Note: the PDK is modified. The flow below ran on ASAP7 with modified .lib files, in which the cells' delays, pin capacitances and power were randomly rescaled. The results are therefore not those of the original ASAP7. The other PDK files (.lef, .gds, wire RC) are unchanged.

[config.mk]
export PLATFORM = asap7
export DESIGN_NAME = uc_multiciclo
export DESIGN_NICKNAME = d
export VERILOG_FILES = /design/src/rtl/uc_multiciclo_pkg.sv /design/src/rtl/ula_decoder.sv /design/src/rtl/uc_multiciclo.sv
export SDC_FILE = /design/constraint.sdc
export NUM_CORES = 1
export LEC_CHECK = 0
export ABC_AREA = 1
export BC_NLDM_LIB_FILES = /design/modified/asap7sc7p5t_AO_RVT_FF_nldm_211120.lib /design/modified/asap7sc7p5t_INVBUF_RVT_FF_nldm_220122.lib /design/modified/asap7sc7p5t_OA_RVT_FF_nldm_211120.lib /design/modified/asap7sc7p5t_SIMPLE_RVT_FF_nldm_211120.lib /design/modified/asap7sc7p5t_SEQ_RVT_FF_nldm_220123.lib
export BUFFER_PORTS_ARGS = -buffer_cell BUFx2_ASAP7_75t_R
export CAP_MARGIN = 40
export CORE_MARGIN = 1
export CORE_UTILIZATION = 53
export CORNER = BC
export CTS_CLUSTER_DIAMETER = 40
export CTS_CLUSTER_SIZE = 12
export DETAILED_ROUTE_END_ITERATION = 10
export GPL_TIMING_DRIVEN = 0
export PLACE_DENSITY = 0.85
export SLEW_MARGIN = 20
export SYNTH_ARGS = -nofsm -noshare
export SYNTH_HDL_FRONTEND = slang
export SYNTH_SLANG_ARGS = --single-unit
[constraint.sdc]
# times in ps, capacitances in fF
create_clock -name clk -period 120 [get_ports clk]
set_clock_uncertainty 5 [all_clocks]
set_input_delay 6 -clock clk [delete_from_list [all_inputs] [get_ports clk]]
set_output_delay 6 -clock clk [all_outputs]
set_load 2 [all_outputs]
[src/rtl/uc_multiciclo_pkg.sv]
// Shared types and encodings for the multicycle RISC-V control unit.
package uc_multiciclo_pkg;

    localparam int unsigned STATE_W = 4;

    typedef enum logic [STATE_W-1:0] {
        S_START,
        S_FETCH,
        S_DECODE,
        S_MEMADR,
        S_MEMREAD,
        S_MEMWB,
        S_MEMWRITE,
        S_EXECR,
        S_EXECI,
        S_ALUWB,
        S_HALT
    } state_t;

    localparam logic [2:0] ULA_ADD = 3'b000;
    localparam logic [2:0] ULA_SUB = 3'b001;
    localparam logic [2:0] ULA_AND = 3'b010;
    localparam logic [2:0] ULA_OR  = 3'b011;
    localparam logic [2:0] ULA_SLT = 3'b101;

    localparam logic [1:0] ULAOP_ADD   = 2'b00;
    localparam logic [1:0] ULAOP_FUNCT = 2'b10;

    localparam logic [6:0] OP_LW    = 7'b0000011;
    localparam logic [6:0] OP_SW    = 7'b0100011;
    localparam logic [6:0] OP_RTYPE = 7'b0110011;
    localparam logic [6:0] OP_ITYPE = 7'b0010011;

    localparam logic [2:0] F3_ADDSUB = 3'b000;
    localparam logic [2:0] F3_SLT    = 3'b010;
    localparam logic [2:0] F3_OR     = 3'b110;
    localparam logic [2:0] F3_AND    = 3'b111;

    localparam logic [6:0] F7_BASE = 7'b0000000;
    localparam logic [6:0] F7_ALT  = 7'b0100000;

    localparam logic [1:0] SRCA_PC   = 2'b00;
    localparam logic [1:0] SRCA_REGA = 2'b10;

    localparam logic [1:0] SRCB_REGB = 2'b00;
    localparam logic [1:0] SRCB_IMM  = 2'b01;
    localparam logic [1:0] SRCB_FOUR = 2'b10;

    localparam logic [1:0] RES_ULAOUT    = 2'b00;
    localparam logic [1:0] RES_DATA      = 2'b01;
    localparam logic [1:0] RES_ULARESULT = 2'b10;

endpackage

[src/rtl/ula_decoder.sv]
// ULA operation decoder: plain add, or funct-field decode for R/I arithmetic.
module ula_decoder
    import uc_multiciclo_pkg::*;
(
    input  logic [1:0] ula_op,
    input  logic       op5,
    input  logic [2:0] funct3,
    input  logic       funct7_5,
    output logic [2:0] ula_control,
    output logic       funct_illegal
);

    logic [2:0] funct_ctrl;

    // op5 separates R-type from I-type, so addi can never become sub
    always_comb begin
        funct_ctrl    = ULA_ADD;
        funct_illegal = 1'b0;
        case (funct3)
            F3_ADDSUB: funct_ctrl = (op5 && funct7_5) ? ULA_SUB : ULA_ADD;
            F3_SLT:    funct_ctrl = ULA_SLT;
            F3_OR:     funct_ctrl = ULA_OR;
            F3_AND:    funct_ctrl = ULA_AND;
            default:   funct_illegal = 1'b1;
        endcase
        ula_control = (ula_op == ULAOP_FUNCT) ? funct_ctrl : ULA_ADD;
    end

endmodule

[src/rtl/uc_multiciclo.sv]
// Multicycle control FSM for the shared-memory RISC-V datapath (lw/sw/R/I subset).
module uc_multiciclo
    import uc_multiciclo_pkg::*;
#(
    parameter int unsigned CNT_W = 16
) (
    input  logic             clk,
    input  logic             rst_n,
    input  logic [6:0]       OP,
    input  logic [2:0]       Funct3,
    input  logic [6:0]       Funct7,
    input  logic             MemAck,
    output logic             MemReq,
    output logic             MemWrite,
    output logic             AdrSrc,
    output logic             IRWrite,
    output logic             PCWrite,
    output logic             RegWrite,
    output logic             ImmSrc,
    output logic [1:0]       ULASrcA,
    output logic [1:0]       ULASrcB,
    output logic [1:0]       ResultSrc,
    output logic [2:0]       ULAControl,
    output logic             InstrDone,
    output logic [CNT_W-1:0] InstrCount,
    output logic             Illegal
);

    state_t     state;
    state_t     state_next;
    logic [1:0] ula_op;
    logic [2:0] ula_ctrl_dec;
    logic       funct_illegal;
    logic       r_funct7_ok;

    ula_decoder u_ula_decoder (
        .ula_op        (ula_op),
        .op5           (OP[5]),
        .funct3        (Funct3),
        .funct7_5      (Funct7[5]),
        .ula_control   (ula_ctrl_dec),
        .funct_illegal (funct_illegal)
    );

    assign ULAControl  = ula_ctrl_dec;
    assign Illegal     = (state == S_HALT);
    // sub encoding is only valid together with funct3=000
    assign r_funct7_ok = (Funct7 == F7_BASE) || ((Funct7 == F7_ALT) && (Funct3 == F3_ADDSUB));

    always_ff @(posedge clk or negedge rst_n) begin
        if (!rst_n) begin
            state <= S_START;
        end else begin
            state <= state_next;
        end
    end

    always_ff @(posedge clk or negedge rst_n) begin
        if (!rst_n) begin
            InstrCount <= '0;
        end else if (InstrDone) begin
            InstrCount <= InstrCount + CNT_W'(1);
        end
    end

    always_comb begin
        state_next = state;
        MemReq     = 1'b0;
        MemWrite   = 1'b0;
        AdrSrc     = 1'b0;
        IRWrite    = 1'b0;
        PCWrite    = 1'b0;
        RegWrite   = 1'b0;
        ImmSrc     = 1'b0;
        ULASrcA    = SRCA_PC;
        ULASrcB    = SRCB_REGB;
        ResultSrc  = RES_ULAOUT;
        InstrDone  = 1'b0;
        ula_op     = ULAOP_ADD;

        case (state)
            S_START: state_next = S_FETCH;
            S_FETCH: begin
                MemReq    = 1'b1;
                ULASrcB   = SRCB_FOUR;
                ResultSrc = RES_ULARESULT;
                IRWrite   = MemAck;
                PCWrite   = MemAck;
                if (MemAck) state_next = S_DECODE;
            end
            S_DECODE: begin
                case (OP)
                    OP_LW, OP_SW: state_next = S_MEMADR;
                    OP_RTYPE:     state_next = (funct_illegal || !r_funct7_ok) ? S_HALT : S_EXECR;
                    OP_ITYPE:     state_next = funct_illegal ? S_HALT : S_EXECI;
                    default:      state_next = S_HALT;
                endcase
            end
            S_MEMADR: begin
                ULASrcA    = SRCA_REGA;
                ULASrcB    = SRCB_IMM;
                ImmSrc     = (OP == OP_SW);
                state_next = (OP == OP_SW) ? S_MEMWRITE : S_MEMREAD;
            end
            S_MEMREAD: begin
                MemReq = 1'b1;
                AdrSrc = 1'b1;
                if (MemAck) state_next = S_MEMWB;
            end
            S_MEMWB: begin
                ResultSrc  = RES_DATA;
                RegWrite   = 1'b1;
                InstrDone  = 1'b1;
                state_next = S_FETCH;
            end
            S_MEMWRITE: begin
                MemReq    = 1'b1;
                MemWrite  = 1'b1;
                AdrSrc    = 1'b1;
                InstrDone = MemAck;
                if (MemAck) state_next = S_FETCH;
            end
            S_EXECR: begin
                ULASrcA    = SRCA_REGA;
                ULASrcB    = SRCB_REGB;
                ula_op     = ULAOP_FUNCT;
                state_next = S_ALUWB;
            end
            S_EXECI: begin
                ULASrcA    = SRCA_REGA;
                ULASrcB    = SRCB_IMM;
                ula_op     = ULAOP_FUNCT;
                state_next = S_ALUWB;
            end
            S_ALUWB: begin
                ResultSrc  = RES_ULAOUT;
                RegWrite   = 1'b1;
                InstrDone  = 1'b1;
                state_next = S_FETCH;
            end
            S_HALT:  state_next = S_HALT;
            default: state_next = S_START;
        endcase
    end

endmodule
[asap7_excerpts/config.mk]
# From asap7/config.mk (excerpt)
# The design's config.mk overrides what is set with ?=.
export DONT_USE_CELLS          = *x1p*_ASAP7* *xp*_ASAP7*
export DONT_USE_CELLS          += SDF* ICG*
export IO_PLACER_H             ?= M4
export IO_PLACER_V             ?= M5
export PLACE_DENSITY ?= 0.60
export MIN_ROUTING_LAYER       ?= M2
export MIN_CLK_ROUTING_LAYER   ?= M4
export MAX_ROUTING_LAYER       ?= M7
[asap7_excerpts/tech.lef]
# From asap7/lef/asap7_tech_1x_201209.lef (excerpt)
LAYER M2
  TYPE ROUTING ;
  DIRECTION HORIZONTAL ;
  WIDTH 0.018 ;
  PITCH 0.045 0.036 ;
END M2
LAYER M3
  TYPE ROUTING ;
  DIRECTION VERTICAL ;
  PITCH 0.036 ;
  WIDTH 0.018 ;
END M3
LAYER M4
  TYPE ROUTING ;
  DIRECTION HORIZONTAL ;
  PITCH 0.048 ;
  WIDTH 0.024 ;
END M4
LAYER M5
  TYPE ROUTING ;
  DIRECTION VERTICAL ;
  PITCH 0.048 ;
  WIDTH 0.024 ;
END M5
LAYER M6
  TYPE ROUTING ;
  DIRECTION HORIZONTAL ;
  PITCH 0.064 ;
  WIDTH 0.032 ;
END M6
LAYER M7
  TYPE ROUTING ;
  DIRECTION VERTICAL ;
  PITCH 0.064 ;
  WIDTH 0.032 ;
  TYPE ROUTING ;
  DIRECTION VERTICAL ;
END M7
# From asap7/lef/asap7sc7p5t_28_R_1x_220121a.lef (excerpt)
SITE asap7sc7p5t
  CLASS CORE ;
  SIZE 0.054 BY 0.270 ;
END asap7sc7p5t
[asap7_excerpts/setRC.tcl]
# From asap7/setRC.tcl (excerpt)
# Resistance in kohm and capacitance in fF, per um of wire. Final timing uses extracted values instead.
set_layer_rc -layer M2 -resistance 4.62311E-02 -capacitance 1.84542E-01
set_layer_rc -layer M3 -resistance 3.63251E-02 -capacitance 1.53955E-01
set_layer_rc -layer M4 -resistance 2.03083E-02 -capacitance 1.89434E-01
set_layer_rc -layer M5 -resistance 1.93005E-02 -capacitance 1.71593E-01
set_layer_rc -layer M6 -resistance 1.18619E-02 -capacitance 1.76146E-01
set_layer_rc -layer M7 -resistance 1.25311E-02 -capacitance 1.47030E-01
set_wire_rc -signal -resistance 3.23151E-02 -capacitance 1.73323E-01
set_wire_rc -clock -resistance 5.13971E-02 -capacitance 1.44549E-01
[asap7_excerpts/modified/cells.lib]
/* Modified .lib (not the original ASAP7 values) */
/* An excerpt, not the whole library; the values are the modified ones that the flow read. Cells:
   for some kinds of gate, the type with the most total area after synthesis of run 1. It also
   covers part of the worst setup path after synthesis of run 1. Delay tables are given for some
   arcs of that path, cut to the rows and columns near its slews and loads. The other tables are
   samples, cut to their first index points. Units and nominal conditions, the same in each file,
   are given once. Everything else is left out. */
/* /design/modified/asap7sc7p5t_AO_RVT_FF_nldm_211120.lib (modified) */
library (asap7sc7p5t_AO_RVT_FF_nldm_211120) {
  delay_model : table_lookup;
  capacitive_load_unit (1,ff);
  leakage_power_unit : "1pW";
  time_unit : "1ps";
  voltage_unit : "1V";
  nom_voltage : 0.77;
  lu_table_template (delay_template_7x7_x1) {
    variable_1 : input_net_transition;
    variable_2 : total_output_net_capacitance;
  }
  cell (AOI21x1_ASAP7_75t_R) {
    area : 0.11664;
    leakage_power () {
      value : 114.725;
    }
    pin (Y) {
      direction : output;
      function : "(!A1 * !B) + (!A2 * !B)";
      timing () {
        related_pin : "A1";
        timing_sense : negative_unate;
        timing_type : combinational;
        cell_rise (delay_template_7x7_x1) {
          index_1 ("5, 10, 20");
          index_2 ("0.36, 0.72");
          values ( \
            "5.25196, 6.16385", \
            "6.07935, 7.09308", \
            "7.21134, 8.37861" \
          );
        }
      }
    }
    pin (A1) {
      direction : input;
      capacitance : 1.05382;
      rise_capacitance : 1.03979;
      fall_capacitance : 1.05382;
    }
    pin (A2) {
      direction : input;
      capacitance : 0.926304;
      rise_capacitance : 0.925514;
      fall_capacitance : 0.926304;
    }
    pin (B) {
      direction : input;
      capacitance : 1.05538;
      rise_capacitance : 1.05538;
      fall_capacitance : 1.05326;
    }
  }
}
/* /design/modified/asap7sc7p5t_INVBUF_RVT_FF_nldm_220122.lib (modified) */
library (asap7sc7p5t_INVBUF_RVT_FF_nldm_211120) {
  lu_table_template (delay_template_7x7_x1) {
    variable_1 : input_net_transition;
    variable_2 : total_output_net_capacitance;
  }
  cell (BUFx2_ASAP7_75t_R) {
    area : 0.0729;
    leakage_power () {
      value : 86.9786;
    }
    pin (Y) {
      direction : output;
      function : "A";
    }
    pin (A) {
      direction : input;
      capacitance : 0.600124;
      rise_capacitance : 0.600124;
      fall_capacitance : 0.599774;
    }
  }
  cell (BUFx6f_ASAP7_75t_R) {
    area : 0.1458;
    pin (Y) {
      direction : output;
      function : "A";
      timing () {
        related_pin : "A";
        timing_sense : positive_unate;
        timing_type : combinational;
        cell_fall (delay_template_7x7_x1) {
          index_1 ("5, 10, 20");
          index_2 ("5.76, 11.52");
          values ( \
            "6.77943, 8.17719", \
            "7.64189, 9.04995", \
            "9.2232, 10.6055" \
          );
        }
      }
    }
    pin (A) {
      direction : input;
      capacitance : 1.38649;
      rise_capacitance : 1.38649;
      fall_capacitance : 1.3828;
    }
  }
  cell (INVx1_ASAP7_75t_R) {
    area : 0.04374;
    leakage_power () {
      value : 40.7702;
    }
    pin (Y) {
      direction : output;
      function : "!A";
    }
    pin (A) {
      direction : input;
      capacitance : 0.738413;
      rise_capacitance : 0.738372;
      fall_capacitance : 0.738413;
    }
  }
  cell (INVx5_ASAP7_75t_R) {
    area : 0.10206;
    pin (Y) {
      direction : output;
      function : "!A";
      timing () {
        related_pin : "A";
        timing_sense : negative_unate;
        timing_type : combinational;
        cell_rise (delay_template_7x7_x1) {
          index_1 ("20, 40");
          index_2 ("5.76, 11.52");
          values ( \
            "8.92293, 12.3573", \
            "11.7978, 16.4542" \
          );
        }
      }
    }
    pin (A) {
      direction : input;
      capacitance : 3.48669;
      rise_capacitance : 3.48669;
      fall_capacitance : 3.4799;
    }
  }
}
/* /design/modified/asap7sc7p5t_OA_RVT_FF_nldm_211120.lib (modified) */
library (asap7sc7p5t_OA_RVT_FF_nldm_211120) {
  lu_table_template (delay_template_7x7_x1) {
    variable_1 : input_net_transition;
    variable_2 : total_output_net_capacitance;
  }
  cell (OA21x2_ASAP7_75t_R) {
    area : 0.10206;
    leakage_power () {
      value : 158.647;
    }
    pin (Y) {
      direction : output;
      function : "(A1 * B) + (A2 * B)";
      timing () {
        related_pin : "A1";
        timing_sense : positive_unate;
        timing_type : combinational;
        cell_rise (delay_template_7x7_x1) {
          index_1 ("5, 10, 20");
          index_2 ("1.44, 2.88");
          values ( \
            "11.0461, 12.8333", \
            "12.0782, 13.8659", \
            "14.0571, 15.8264" \
          );
        }
      }
    }
    pin (A1) {
      direction : input;
      capacitance : 0.735845;
      rise_capacitance : 0.726043;
      fall_capacitance : 0.735845;
    }
    pin (A2) {
      direction : input;
      capacitance : 0.771703;
      rise_capacitance : 0.771703;
      fall_capacitance : 0.771621;
    }
    pin (B) {
      direction : input;
      capacitance : 0.757222;
      rise_capacitance : 0.757222;
      fall_capacitance : 0.74881;
    }
  }
}
/* /design/modified/asap7sc7p5t_SIMPLE_RVT_FF_nldm_211120.lib (modified) */
library (asap7sc7p5t_SIMPLE_RVT_FF_nldm_250407) {
  lu_table_template (delay_template_7x7) {
    variable_1 : input_net_transition;
    variable_2 : total_output_net_capacitance;
  }
  power_lut_template (power_template_7x7) {
    variable_1 : input_transition_time;
    variable_2 : total_output_net_capacitance;
  }
  cell (AND2x2_ASAP7_75t_R) {
    area : 0.08748;
    cell_leakage_power : 104.184;
    leakage_power () {
      value : 104.184;
    }
    pin (Y) {
      direction : output;
      function : "(A * B)";
      internal_power () {
        related_pin : "B";
        rise_power (power_template_7x7) {
          index_1 ("5, 10");
          index_2 ("1.44, 2.88");
          values ( \
            "0.640996, 0.662401", \
            "0.631304, 0.650014" \
          );
        }
      }
    }
    pin (A) {
      direction : input;
      capacitance : 0.565527;
      rise_capacitance : 0.565527;
      fall_capacitance : 0.554236;
    }
    pin (B) {
      direction : input;
      capacitance : 0.577011;
      rise_capacitance : 0.576139;
      fall_capacitance : 0.577011;
    }
  }
  cell (AND3x2_ASAP7_75t_R) {
    area : 0.10206;
    pin (Y) {
      direction : output;
      function : "(A * B * C)";
      timing () {
        related_pin : "A";
        timing_sense : positive_unate;
        timing_type : combinational;
        cell_rise (delay_template_7x7) {
          index_1 ("10, 20");
          index_2 ("1.44, 2.88");
          values ( \
            "12.2287, 13.9271", \
            "13.8415, 15.5301" \
          );
        }
      }
    }
    pin (A) {
      direction : input;
      capacitance : 0.654126;
      rise_capacitance : 0.653265;
      fall_capacitance : 0.654126;
    }
    pin (B) {
      direction : input;
      capacitance : 0.612335;
      rise_capacitance : 0.612335;
      fall_capacitance : 0.60135;
    }
    pin (C) {
      direction : input;
      capacitance : 0.645518;
      rise_capacitance : 0.645518;
      fall_capacitance : 0.633676;
    }
  }
  cell (NAND2x1_ASAP7_75t_R) {
    area : 0.08748;
    cell_leakage_power : 103.692;
    leakage_power () {
      value : 103.692;
    }
    pin (Y) {
      direction : output;
      function : "(!A) + (!B)";
    }
    pin (A) {
      direction : input;
      capacitance : 0.917133;
      rise_capacitance : 0.917133;
      fall_capacitance : 0.888513;
    }
    pin (B) {
      direction : input;
      capacitance : 0.918467;
      rise_capacitance : 0.917099;
      fall_capacitance : 0.918467;
    }
  }
  cell (NAND2x2_ASAP7_75t_R) {
    area : 0.1458;
    pin (Y) {
      direction : output;
      function : "(!A) + (!B)";
      timing () {
        related_pin : "B";
        timing_sense : negative_unate;
        timing_type : combinational;
        cell_fall (delay_template_7x7) {
          index_1 ("5, 10, 20");
          index_2 ("2.88, 5.76");
          values ( \
            "6.47114, 9.33158", \
            "7.86024, 10.7748", \
            "9.70349, 13.4247" \
          );
        }
      }
    }
    pin (A) {
      direction : input;
      capacitance : 1.78423;
      rise_capacitance : 1.78423;
      fall_capacitance : 1.73076;
    }
    pin (B) {
      direction : input;
      capacitance : 1.8885;
      rise_capacitance : 1.88526;
      fall_capacitance : 1.8885;
    }
  }
  cell (NOR2x1_ASAP7_75t_R) {
    area : 0.08748;
    cell_leakage_power : 62.3871;
    leakage_power () {
      value : 62.3871;
    }
    pin (Y) {
      direction : output;
      function : "(!A * !B)";
      internal_power () {
        related_pin : "B";
        rise_power (power_template_7x7) {
          index_1 ("5, 10, 20");
          index_2 ("0.72, 1.44");
          values ( \
            "0.571121, 0.58432", \
            "0.556447, 0.567393", \
            "0.553854, 0.559408" \
          );
        }
      }
    }
    pin (A) {
      direction : input;
      capacitance : 0.99139;
      rise_capacitance : 0.958003;
      fall_capacitance : 0.99139;
    }
    pin (B) {
      direction : input;
      capacitance : 1.00481;
      rise_capacitance : 1.00481;
      fall_capacitance : 1.00303;
    }
  }
  cell (NOR2x2_ASAP7_75t_R) {
    area : 0.1458;
    pin (Y) {
      direction : output;
      function : "(!A * !B)";
      timing () {
        related_pin : "A";
        timing_sense : negative_unate;
        timing_type : combinational;
        cell_fall (delay_template_7x7) {
          index_1 ("10, 20");
          index_2 ("1.44, 2.88");
          values ( \
            "4.5612, 5.54283", \
            "5.78642, 7.0308" \
          );
        }
      }
      timing () {
        related_pin : "B";
        timing_sense : negative_unate;
        timing_type : combinational;
        cell_rise (delay_template_7x7) {
          index_1 ("5, 10");
          index_2 ("1.44, 2.88");
          values ( \
            "3.28869, 4.35754", \
            "4.03939, 5.17294" \
          );
        }
      }
    }
    pin (A) {
      direction : input;
      capacitance : 1.91856;
      rise_capacitance : 1.85529;
      fall_capacitance : 1.91856;
    }
    pin (B) {
      direction : input;
      capacitance : 2.02619;
      rise_capacitance : 2.02619;
      fall_capacitance : 2.02235;
    }
  }
  cell (OR2x2_ASAP7_75t_R) {
    area : 0.08748;
    cell_leakage_power : 119.615;
    leakage_power () {
      value : 119.615;
    }
    pin (Y) {
      direction : output;
      function : "(A) + (B)";
      timing () {
        related_pin : "A";
        timing_sense : positive_unate;
        timing_type : combinational;
        cell_rise (delay_template_7x7) {
          index_1 ("5, 10, 20");
          index_2 ("1.44, 2.88, 5.76");
          values ( \
            "11.7126, 13.644, 17.0487", \
            "12.9924, 14.9188, 18.3298", \
            "15.4044, 17.3307, 20.7327" \
          );
        }
      }
    }
    pin (A) {
      direction : input;
      capacitance : 0.694684;
      rise_capacitance : 0.679428;
      fall_capacitance : 0.694684;
    }
    pin (B) {
      direction : input;
      capacitance : 0.692171;
      rise_capacitance : 0.692171;
      fall_capacitance : 0.69148;
    }
  }
  cell (TIEHIx1_ASAP7_75t_R) {
    area : 0.04374;
    cell_leakage_power : 0.735119;
    leakage_power () {
      value : 0.735119;
    }
    pin (H) {
      direction : output;
      function : "1";
    }
  }
  cell (XOR2x2_ASAP7_75t_R) {
    area : 0.16038;
    cell_leakage_power : 182.955;
    leakage_power () {
      value : 182.955;
    }
    pin (Y) {
      direction : output;
      function : "(A * !B) + (!A * B)";
      timing () {
        related_pin : "A";
        timing_sense : non_unate;
        timing_type : combinational;
        cell_rise (delay_template_7x7) {
          index_1 ("5, 10");
          index_2 ("1.44, 2.88");
          values ( \
            "22.5321, 25.0538", \
            "23.9633, 26.4891" \
          );
        }
      }
    }
    pin (A) {
      direction : input;
      capacitance : 1.12528;
      rise_capacitance : 1.03815;
      fall_capacitance : 1.12528;
    }
    pin (B) {
      direction : input;
      capacitance : 1.22237;
      rise_capacitance : 1.22237;
      fall_capacitance : 1.21498;
    }
  }
}
/* /design/modified/asap7sc7p5t_SEQ_RVT_FF_nldm_220123.lib (modified) */
library (asap7sc7p5t_SEQ_RVT_FF_nldm_220123) {
  lu_table_template (delay_template_7x7) {
    variable_1 : input_net_transition;
    variable_2 : total_output_net_capacitance;
  }
  power_lut_template (passive_power_template_7x1) {
    variable_1 : input_transition_time;
  }
  cell (DFFASRHQNx1_ASAP7_75t_R) {
    area : 0.37908;
    leakage_power () {
      value : 287.913;
    }
    pin (QN) {
      direction : output;
      function : "IQN";
      timing () {
        related_pin : "CLK";
        timing_sense : non_unate;
        timing_type : rising_edge;
        cell_fall (delay_template_7x7) {
          index_1 ("5, 10");
          index_2 ("5.76, 11.52");
          values ( \
            "29.8866, 38.1206", \
            "30.7002, 38.9339" \
          );
        }
      }
    }
    pin (CLK) {
      direction : input;
      capacitance : 0.427679;
      rise_capacitance : 0.427679;
      fall_capacitance : 0.427514;
      internal_power () {
        when : "(!D * !RESETN * !SETN * !QN)";
        rise_power (passive_power_template_7x1) {
          index_1 ("5, 10, 20");
          values ( \
            "0.364605, 0.359329, 0.354219" \
          );
        }
      }
    }
    pin (D) {
      direction : input;
      capacitance : 0.529915;
      rise_capacitance : 0.529915;
      fall_capacitance : 0.527434;
    }
    pin (RESETN) {
      direction : input;
      capacitance : 0.682473;
      rise_capacitance : 0.682473;
      fall_capacitance : 0.680258;
    }
    pin (SETN) {
      direction : input;
      capacitance : 0.989791;
      rise_capacitance : 0.987793;
      fall_capacitance : 0.989791;
    }
    ff (IQN,IQNN) {
      clear : "!SETN";
      clocked_on : "CLK";
      next_state : "!D";
      preset : "!RESETN";
    }
  }
}
(results with the modified .lib)
Use of the excerpt's cells after synthesis of run 1.
Cells by type: DFFASRHQNx1 (count 20, area 7.582 sq um); NOR2x1 (count 41, area 3.587 sq um); AND2x2 (count 22, area 1.925 sq um); NOR2x2 (count 11, area 1.604 sq um); INVx1 (count 34, area 1.487 sq um); AOI21x1 (count 8, area 0.933 sq um); XOR2x2 (count 4, area 0.642 sq um); NAND2x1 (count 7, area 0.612 sq um); OA21x2 (count 4, area 0.408 sq um); BUFx2 (count 3, area 0.219 sq um); AND3x2 (count 2, area 0.204 sq um); BUFx6f (count 1, area 0.146 sq um); NAND2x2 (count 1, area 0.146 sq um); INVx5 (count 1, area 0.102 sq um); OR2x2 (count 1, area 0.087 sq um); TIEHIx1 (count 1, area 0.044 sq um); types not in the excerpt (14) (count 42, area 4.461 sq um); all cells (count 203, area 24.188 sq um).

Slew, load and delay along the worst setup path after synthesis of run 1. OpenSTA, ideal clock, no wires.

Path type: reg2reg. Launch clock arrival: 0.0 ps.

Arcs: DFFASRHQNx1 (pins CLK to QN, edge in and out rise to fall, slew at the input 0.0 ps, fanout 5, load 6.20 fF, arc delay 29.7 ps, arrival at the output 29.7 ps); INVx5 (pins A to Y, edge in and out fall to rise, slew at the input 22.5 ps, fanout 7, load 6.94 fF, arc delay 10.0 ps, arrival at the output 39.7 ps); NAND2x2 (pins B to Y, edge in and out rise to fall, slew at the input 12.2 ps, fanout 2, load 2.91 fF, arc delay 8.3 ps, arrival at the output 48.0 ps); NOR2x2 (pins A to Y, edge in and out fall to rise, slew at the input 11.8 ps, fanout 3, load 5.33 fF, arc delay 7.4 ps, arrival at the output 55.4 ps); NOR2x2 (pins A to Y, edge in and out rise to fall, slew at the input 10.5 ps, fanout 2, load 2.81 fF, arc delay 5.6 ps, arrival at the output 61.0 ps); BUFx6f (pins A to Y, edge in and out fall to fall, slew at the input 6.5 ps, fanout 10, load 9.77 fF, arc delay 8.0 ps, arrival at the output 69.0 ps); NOR2x2 (pins A to Y, edge in and out fall to rise, slew at the input 6.0 ps, fanout 8, load 6.66 fF, arc delay 7.5 ps, arrival at the output 76.5 ps); AND3x2 (pins A to Y, edge in and out rise to rise, slew at the input 12.6 ps, fanout 2, load 1.96 fF, arc delay 13.3 ps, arrival at the output 89.8 ps); NOR2x1 (pins B to Y, edge in and out rise to fall, slew at the input 7.0 ps, fanout 1, load 2.02 fF, arc delay 5.2 ps, arrival at the output 95.0 ps); NOR2x2 (pins B to Y, edge in and out fall to rise, slew at the input 9.1 ps, fanout 1, load 0.53 fF, arc delay 3.2 ps, arrival at the output 98.2 ps).

Data arrival time: 98.2 ps. Required time: 107.4 ps. Slack: 9.2 ps.

(results with the modified .lib)
==> qor.csv, run 1 <==
metric,value,unit
pwr dens,44000,mW/mm²
Row Count,24,
post-route cell area,31.2,µm²
CP required,125,ps
startpoint types,flip-flop,
Syn Inst Count,203,
placed cell areas,30.2,µm²
HP Class,input port to async pin,
final setup fails,0,
P_leak,21.6,nW
later-pin clock latency in the skew report,17,ps
Seq cells post-synth,20,
Diodes inserted,0,
WP buf/inv,2,
Synth area leader,DFFASRHQNx1,
Synth Cell Area,24.2,µm²
Mean Syn Cell Area,0.119,µm²
Rel. slew slack,90.1,%
H-tree Lvls,1,
gr ovfl total,0,
clock root buffer,BUFx2,
asr flop ratio synth,100,%
clock transition at the registers of the reported paths,12,ps
most instantiated cells after synthesis,"41 x NOR2x1, 34 x INVx1, 22 x AND2x2",
Die Ht,8.76,µm
CP max FO,10,
largest net degree at the start of global routing,21,
outcome,completed,
CTS Buf Count,3,
Final period util,96.6,%
sequential power share,26.7,%
NumNets Final,308,
CTS tree,built,
RePlAce Congestion,0.514,
Die X-Extent,8.76,µm
Starting Density,55.7,%
clock sinks,20,
ys flop type,DFFASRHQNx1,
Area growth syn-to-layout,29.1,%
most frequent cell on the critical path,NOR2x2,
Fin Setup TNS,0,ps
final hold vios,0,
"count leader, synth",NOR2x1,
r2r setup slk,4,ps
Initial DRC Count,20,
layout cell share with drive strength beyond 1,44.3,%
P_sw,0.641,mW
final cell count without fillers,335,
minimum clock period,116,ps
"Arr. time, crit path",121,ps
r2r startpoint,state[3],
Max VDD drop,8540,µV
"CP delay by family, top",simple AND/OR/NAND/NOR gates,
CP Capture Type,flip-flop,
Synth area leaders,"DFFASRHQNx1 31%, NOR2x1 15%, AND2x2 8.0%",
Routed WL per cell,1.27,µm
# port buffers,52,
Clock Path Buffers,2,
DRC,0,
register area share after synthesis,31.3,%
Sw Ratio,46.7,%
DR pass1 iterations,2,
Core ar.,43.4,µm²
Least-Margin Pin Slew,31.7,ps
Routed Antenna Nets,0,
FMAX,8.63,GHz
CP max stage delay,29,ps
die area,76.7,µm²
kind of critical path,flip-flop to flip-flop,
Ys Warns,1,
logic gate share of total power,66.1,%
final wirelength,425,µm
Pins Over Slew Limit,0,
first-pass GRT wire length,719,µm
vias per inst,5.35,
hpwl dp,364,µm
Total GRT Usage,7.07,%
slowest CP cell,DFFASRHQNx1,
Post-Place Cells,322,
CP Cell Sequence,INVx4 > NOR2x2 > AND3x4 > NOR2x2 > BUFx6f > NOR2x2 > AND3x2 > NOR2x1 > NOR2x2,
Max-Cap Viols,0,
R2R Path End,InstrCount[14],
Vias,1792,
Unique masters post-synth,30,
share of power burned in the clock network,7.2,%
vias in the first global route,1763,
r2r worst-path depth,9,
RSZ-0062 raised after global routing,false,
Int Power,0.732,mW
Synth top area share,31.3,%
# IOs,54,
[metal layers]
layer  up-vias  GRT usage [%]  wire (µm)
M5           0           2.36         26
M7           -              0          0
M2         891           14.3        146
M1         753              -          -
M3         113           14.8        206
M4          35           2.95         46
M6           0              0          0
[registers in the layout, indices dropped and copies added, names as in the netlist]
| signal | flops |
|---|---|
| state | 4 |
| InstrCount | 16 |
[stage by stage]
stage	hold slack (ps)	total power [mW]	util [%]	worst slack [ps]
after floorplan	-7.96	1.07	-	9.21
after global placement	8.01	1.22	69.6	3.19
after detailed placement	7.87	1.23	69.6	2.75
after CTS	2.49	1.36	71.3	0.820
after global routing	3.39	1.43	72.0	0.416
final	2.91	1.37	72.0	4.06
[logic make-up (layout without fill, tap and decap cells)]
logic type	after synthesis	count (layout)	share of synthesized area [%]
simple gates	109	109	45.6
other cells	2	21	0.362
xor+xnor	6	6	4.10
flops	20	20	31.3
compound gates	18	18	8.08
buf+inv	48	113	10.5
[layout by cell type, fill, tap and decap left out, drive strengths merged]
cell type  synthesis  final
OAI21              2      2
NOR3               5      5
AND3              14     14
OR2                1      1
OA21               4      4
AO21               3      3
NOR2              52     52
BUF                5     69
AND2              22     22
XOR2               6      6
AO32               1      1
DFFASRHQN         20     20
AND4               6      6
AOI21              8      8
TIEHI              1     20
INV               43     44
NAND2              8      8
TIELO              1      1
NAND3              1      1
[tightest hold or removal path, stage by stage]
cell   delay [ps]
BUFx2           5
BUFx2           6
BUFx2           6
BUFx2          14
[final cells by class]
cell class	count	area, µm²
Multi-Input combinational cell	133	14.0
Tap cell	48	1.40
Clock inverter	1	0.0437
Timing Repair Buffer	61	4.53
Inverter	43	2.10
Buffer	5	0.452
Sequential cell	20	7.58
Fill cell	242	12.2
Tie cell	21	0.919
Clock buffer	3	0.219
[repair_timing]
| action | CTS | global route |
|---|---|---|
| resized for setup | 0 | 1 |
| hold buffers | 3 | 0 |
| setup endpoints to repair | 1 | 8 |
| hold endpoints to repair | 20 | 0 |
| setup buffers | 3 | 3 |
[how the worst max path moves through the flow]
stage             start              to  slack (ps)  depth (start not counted)
2_1_floorplan  state[0]  InstrCount[14]           9                          9
3_3_place_gp   state[0]  InstrCount[14]           3                          9
3_5_place_dp   state[0]  InstrCount[14]           3                          9
4_1_cts        state[3]   ULAControl[2]         0.8                          7
5_1_grt        state[3]  InstrCount[14]         0.4                          9
6_report       state[3]  InstrCount[14]           4                          9
[power groups by stage]
stage | Sequential (mW) | Combinational, mW | Clock [mW]
global placement | 0.397 | 0.826 | 0
finish | 0.367 | 0.907 | 0.0985
global route | 0.372 | 0.952 | 0.107
floorplan | 0.390 | 0.680 | 0
CTS | 0.385 | 0.871 | 0.0999
detailed placement | 0.399 | 0.834 | 0
(Power assumes the default switching activity.)
==> run 2, diff against run 1 <==
BUFFER_PORTS_ARGS = default   (was -buffer_cell BUFx2_ASAP7_75t_R)
CORE_UTILIZATION = 60   (was 53)
DONT_BUFFER_PORTS = 1   (was default)
PLACE_DENSITY = 0.82   (was 0.85)
(results with the modified .lib)
==> run 2 against run 1 <==
Against the previous run:
- global-route usage increased by 0.14 points
- worst hold slack got worse by 0.64 ps
- via count shrank 10%
- fmax rose by 0.70%
- sequential cell count did not move
- cell area shrank 12%
- non-clock buffer count decreased by 51
- worst setup slack improved by 0.80 ps
- critical path depth up 1
- register-to-register slack about the same
- sequential power fell by 1%
- clock-buffer cell count did not move
==> qor.csv, run 2 (synthesized netlist as in run 1, its figures left out) <==
metric,value,unit,change
minimum clock period,115,ps,-0.804 ps
Clock Path Buffers,2,,unchanged
max reg flops,16,,unchanged
final hold vios,0,,unchanged
placed cell areas,26.4,µm²,-13%
gr ovfl total,0,,unchanged
outcome,completed,,
# port buffers,0,,-100%
WL M4,59,µm,+28%
CTS tree,built,,
Routed Antenna Nets,0,,unchanged
Max-Cap Viols,0,,unchanged
P_leak,18.7,nW,-13%
Row Count,23,,-4.2%
HP Class,input port to flip-flop,,
Rel. slew slack,89.9,%,-0.21 points
Starting Density,61.6,%,+5.9 points
later-pin clock latency in the skew report,16,ps,about the same
WL M3,180,µm,-13%
die area,69.7,µm²,-9.1%
CP Cell Sequence,INVx2 > NOR2x2 > NOR2x2 > NOR2x2 > NOR2x2 > BUFx6f > NOR2x2 > AND3x2 > NOR2x1 > NOR2x2,,
CP max FO,10,,unchanged
r2r worst-path depth,10,,+1
slowest CP cell,DFFASRHQNx1,,
NumNets Final,257,,-17%
CP required,124,ps,about the same
Vias,1611,,-10%
final setup fails,0,,unchanged
WP buf/inv,2,,unchanged
Fin Setup TNS,0,ps,unchanged
top flop regs,"InstrCount: 16 flops, state: 4 flops",,
vias in the first global route,1552,,-12%
H-tree Lvls,1,,unchanged
most frequent cells in the layout,"41 x NOR2x1, 35 x INVx1, 22 x AND2x2, 20 x DFFASRHQNx1, 20 x TIEHIx1",,
layout cell share with drive strength beyond 1,31.8,%,-12 points
final wirelength,400,µm,-5.9%
fill count,232,,-4.1%
Worst Hold Slack,2.27,ps,-0.639 ps
RePlAce Congestion,0.500,,-2.6%
CP Capture Type,flip-flop,,
startpoint types,flip-flop,,
Total GRT Usage,7.21,%,+0.14 points
clock sinks,20,,unchanged
dpl ws,1.70,ps,-1.04 ps
r2r setup slk,5,ps,about the same
largest net degree at the start of global routing,21,,unchanged
Pins Over Slew Limit,0,,unchanged
Core ar.,39.2,µm²,-9.6%
most frequent cell on the critical path,NOR2x2,,
R2R Path End,InstrCount[14],,
vias per inst,5.71,,+6.8%
Die X-Extent,8.35,µm,-4.6%
Initial DRC Count,21,,+5.0%
hpwl dp,332,µm,-8.9%
Critical path destination,InstrCount[14],,
clock root buffer,BUFx2,,
# resized after CTS,0,,unchanged
Least-Margin Pin Slew,32.4,ps,+0.668 ps
multi-input logic area,14.0,µm²,unchanged
DR pass1 iterations,3,,+1
Final period util,95.9,%,-0.67 points
Largest Register,InstrCount,,
first-pass GRT wire length,642,µm,-11%
Max VDD drop,13700,µV,+61%
Diodes inserted,0,,unchanged
crit path from,state[2],,
clock transition at the registers of the reported paths,11,ps,-2 ps
Register Area,7.58,µm²,unchanged
RSZ-0062 raised after global routing,false,,
total design power,1.27,mW,-7.2%
"most common cell after layout, fill and taps aside",NOR2x1,,
Area growth syn-to-layout,13.6,%,
post-route cell area,27.5,µm²,-12%
# IOs,54,,unchanged
Levels on crit path,10,,+1
WL M2,137,µm,-6.2%
CTS Buf Count,3,,unchanged
"Arr. time, crit path",120,ps,about the same
kind of critical path,flip-flop to flip-flop,,
r2r startpoint,state[2],,
CP max stage delay,29,ps,about the same
FMAX,8.69,GHz,+0.70%
Die Ht,8.35,µm,-4.6%
"CP delay by family, top",simple AND/OR/NAND/NOR gates,,
pwr dens,46400,mW/mm²,+5.5%
Routed WL per cell,1.42,µm,+12%
Final WS setup,4.86,ps,+0.804 ps
DRC,0,,unchanged
## run 2: cell type report
| type | instances | share of cell area, % |
|---|---|---|
| Multi-Input combinational cell | 133 | 50.9 |
| Sequential cell | 20 | 27.6 |
| Inverter | 43 | 7.59 |
| Tap cell | 46 | 4.88 |
| Tie cell | 21 | 3.34 |
| Timing Repair Buffer | 10 | 3.08 |
| Buffer | 5 | 1.65 |
| Clock buffer | 3 | 0.796 |
| Clock inverter | 1 | 0.159 |
## run 2: metrics by stage
step,std cells,util (%)
after CTS,278,69.0
after floorplan,222,-
after detailed placement,268,67.2
after global routing,282,70.0
final,282,70.0
after global placement,268,67.2
## run 2: repair_timing
item / in CTS / in global routing
hold endpoints to repair: 23 / 0
setup buffers: 0 / 4
hold buffers: 6 / 0
endpoints found under the setup margin: 0 / 8
## run 2: how the worst min path moves through the flow
stage / from / endpoint / slack, ps / cells after the start
finish: OP[6] / state[3] / 2 / 5
detailed placement: rst_n / InstrCount[15] / -7 / 0
floorplan: rst_n / InstrCount[0] / -8 / 0
global placement: rst_n / InstrCount[15] / -7 / 0
global route: OP[6] / state[3] / 3 / 5
CTS: OP[6] / state[3] / 2 / 5
## run 2: power by group
group / leakage (nW) / switching, mW / total [mW] / internal [mW]
combinational: 15.3 / 0.474 / 0.814 / 0.340
clock: 0.151 / 0.0685 / 0.0972 / 0.0286
sequential: 3.27 / 0.0663 / 0.363 / 0.297
total: 18.7 / 0.609 / 1.27 / 0.665
## run 2: worst reg2reg max path: cells and delay by family, from the launching register on
kind / cells / stage delay [ps]
buffers and inverters: 2 / 17
DFF: 1 / 29
and+or+nand+nor: 8 / 57
## run 2: routing by layer
layer | GRT usage (%) | vias up | share of wire [%]
M1 | - | 652 | -
M2 | 14.9 | 829 | 34
M3 | 14.3 | 104 | 45
M4 | 4.54 | 26 | 15
M5 | 1.65 | 0 | 5.8
M6 | 0 | 0 | 0
M7 | 0 | - | 0
==> run 3, diff against run 2 <==
==> constraint.sdc (replaced) <==
# times in ps, capacitances in fF
create_clock -name clk -period 120 [get_ports clk]
set_clock_uncertainty 5 [all_clocks]
set_input_delay 0 -clock clk [delete_from_list [all_inputs] [get_ports clk]]
set_output_delay 0 -clock clk [all_outputs]
set_load 2 [all_outputs]
(results with the modified .lib)
==> run 3 against run 2 <==
Against the previous run:
- die area stayed put
- worst hold slack improved by 0.077 ps
- non-clock buffer count increased by 8
- combinational power is 0.6% higher
- worst setup slack got worse by 0.42 ps
- fmax shrank 0.36%
- sequential share of layout area shrank 0.55 points
==> qor.csv, run 3 (synthesized netlist as in run 1, its figures left out) <==
metric,value,unit,change
Initial DRC Count,20,,-4.8%
NumNets Final,265,,+3.1%
Core ar.,39.2,µm²,unchanged
CP max stage delay,29,ps,about the same
Final period util,96.3,%,+0.35 points
layout cell share with drive strength beyond 1,34.0,%,+2.2 points
clock root buffer,BUFx2,,
total design power,1.29,mW,+1.6%
Total GRT Usage,7.36,%,+0.15 points
# resized after CTS,0,,unchanged
WP buf/inv,4,,+2
"Arr. time, crit path",120,ps,about the same
"CP delay by family, top",simple AND/OR/NAND/NOR gates,,
later-pin clock latency in the skew report,16,ps,about the same
CTS tree,built,,
Vias,1642,,+1.9%
final setup fails,0,,unchanged
die area,69.7,µm²,unchanged
pwr dens,46200,mW/mm²,-0.40%
# IOs,54,,unchanged
Least-Margin Pin Slew,32.5,ps,+0.160 ps
clock transition at the registers of the reported paths,11,ps,about the same
Post-Place Cells,268,,unchanged
top flop regs,"InstrCount: 16 flops, state: 4 flops",,
final hold vios,0,,unchanged
final cell count without fillers,290,,+2.8%
vias per inst,5.66,,-0.89%
"most common cell after layout, fill and taps aside",NOR2x1,,
CTS Buf Count,3,,unchanged
gr ovfl total,0,,unchanged
Fin Setup TNS,0,ps,unchanged
DR pass1 iterations,2,,-1
r2r setup slk,4,ps,about the same
Sw Ratio,47.6,%,-0.21 points
Die X-Extent,8.35,µm,unchanged
Starting Density,61.6,%,unchanged
kind of critical path,flip-flop to flip-flop,,
share of power burned in the clock network,7.6,%,about the same
clock sinks,20,,unchanged
hpwl dp,332,µm,unchanged
CP Capture Type,flip-flop,,
Row Count,23,,unchanged
Max-Cap Viols,0,,unchanged
CP max FO,5,,-5
vias in the first global route,1595,,+2.8%
largest net degree at the start of global routing,21,,unchanged
Rel. slew slack,89.8,%,about the same
outcome,completed,,
RePlAce Congestion,0.500,,unchanged
HP Class,input port to flip-flop,,
first-pass GRT wire length,659,µm,+2.6%
hold path endpoint,state[3],,
RSZ-0062 raised after global routing,false,,
sequential power share,29.2,%,+0.7 points
r2r startpoint,state[2],,
max reg flops,16,,unchanged
final wirelength,405,µm,+1.3%
DRC,0,,unchanged
Area growth syn-to-layout,15.9,%,
R2R Path End,state[1],,
CP Cell Sequence,AND2x2 > AND3x1 > BUFx3 > NOR2x1 > NOR2x1 > BUFx2 > NOR2x1 > BUFx2 > AOI21x1 > BUFx2,,
logic gate share of total power,63.3,%,-0.6 points
minimum clock period,116,ps,+0.418 ps
Int Power,0.678,mW,+2.0%
H-tree Lvls,1,,unchanged
Max VDD drop,13600,µV,-1.3%
min-delay src,OP[4],,
# port buffers,0,,unchanged
P_sw,0.616,mW,+1.2%
FMAX,8.65,GHz,-0.36%
most frequent cells in the layout,"41 x NOR2x1, 35 x INVx1, 22 x AND2x2, 22 x BUFx2",,
Largest Register,InstrCount,,
hold depth,6,,+1
fill count,228,,-1.7%
P_leak,19.1,nW,+1.8%
Diodes inserted,0,,unchanged
Routed WL per cell,1.40,µm,-1.5%
Register Area,7.58,µm²,unchanged
startpoint types,flip-flop,,
slowest CP cell,DFFASRHQNx1,,
r2r worst-path depth,10,,unchanged
multi-input logic area,14.0,µm²,unchanged
Die Ht,8.35,µm,unchanged
Pins Over Slew Limit,0,,unchanged
crit path from,state[2],,
CP required,124,ps,about the same
Routed Antenna Nets,0,,unchanged
Clock Path Buffers,2,,unchanged
[run 3: cell type report]
| cell class | instances | area share, % |
|---|---|---|
| flip-flops and latches | 20 | 27.1 |
| multi-input cells | 133 | 49.9 |
| tie cells | 21 | 3.28 |
| clock inverters | 1 | 0.156 |
| well taps | 46 | 4.79 |
| inverters | 43 | 7.44 |
| plain buffers | 5 | 1.61 |
| repair buffers | 18 | 4.99 |
| clock buffers | 3 | 0.780 |
[run 3: layer usage]
| layer | GRT usage, % | vias up | wire length (µm) |
|---|---|---|---|
| M3 | 14.8 | 105 | 184 |
| M4 | 4.66 | 26 | 57 |
| M5 | 1.40 | 0 | 21 |
| M1 | - | 668 | - |
| M6 | 0 | 0 | 0 |
| M2 | 15.1 | 843 | 143 |
| M7 | 0 | - | 0 |
[run 3: worst max path at each step]
stage / to / slack [ps] / cells past startpoint
after floorplan: InstrCount[14] / 9 / 9
after global placement: InstrCount[14] / 2 / 9
after detailed placement: InstrCount[11] / 2 / 9
after CTS: InstrCount[11] / 0.5 / 9
after global routing: InstrCount[14] / 0.4 / 10
final: state[1] / 4 / 10
[run 3: per-stage QoR]
step / worst slack [ps] / cell area, µm² / hold WS [ps] / util [%]
CTS: 0.499 / 27.8 / 2.29 / 70.8
global placement: 2.32 / 26.4 / -13.4 / 67.2
finish: 4.45 / 28.0 / 2.35 / 71.4
detailed placement: 1.70 / 26.4 / -13.5 / 67.2
global route: 0.394 / 28.0 / 2.84 / 71.4
floorplan: 9.21 / 25.0 / -14.0 / -
[run 3: tightest hold or removal path, cell delays in order]
cell    delay, ps
NOR2x1          4
BUFx2           6
AND2x2          8
NOR3x1          5
NOR2x1          4
INVx1           4
[run 3: timing repair]
| item | in CTS | in global routing |
|---|---|---|
| setup buffers | 0 | 2 |
| endpoints found under the setup margin | 0 | 6 |
| hold endpoints to repair | 25 | 0 |
| hold buffers | 16 | 0 |
[run 3: power by group through the flow]
stage,Sequential (mW),Clock (mW),Combinational (mW)
after floorplan,0.390,0,0.680
after global placement,0.398,0,0.722
final,0.378,0.0977,0.819
after detailed placement,0.400,0,0.730
after global routing,0.383,0.104,0.856
after CTS,0.395,0.0993,0.787
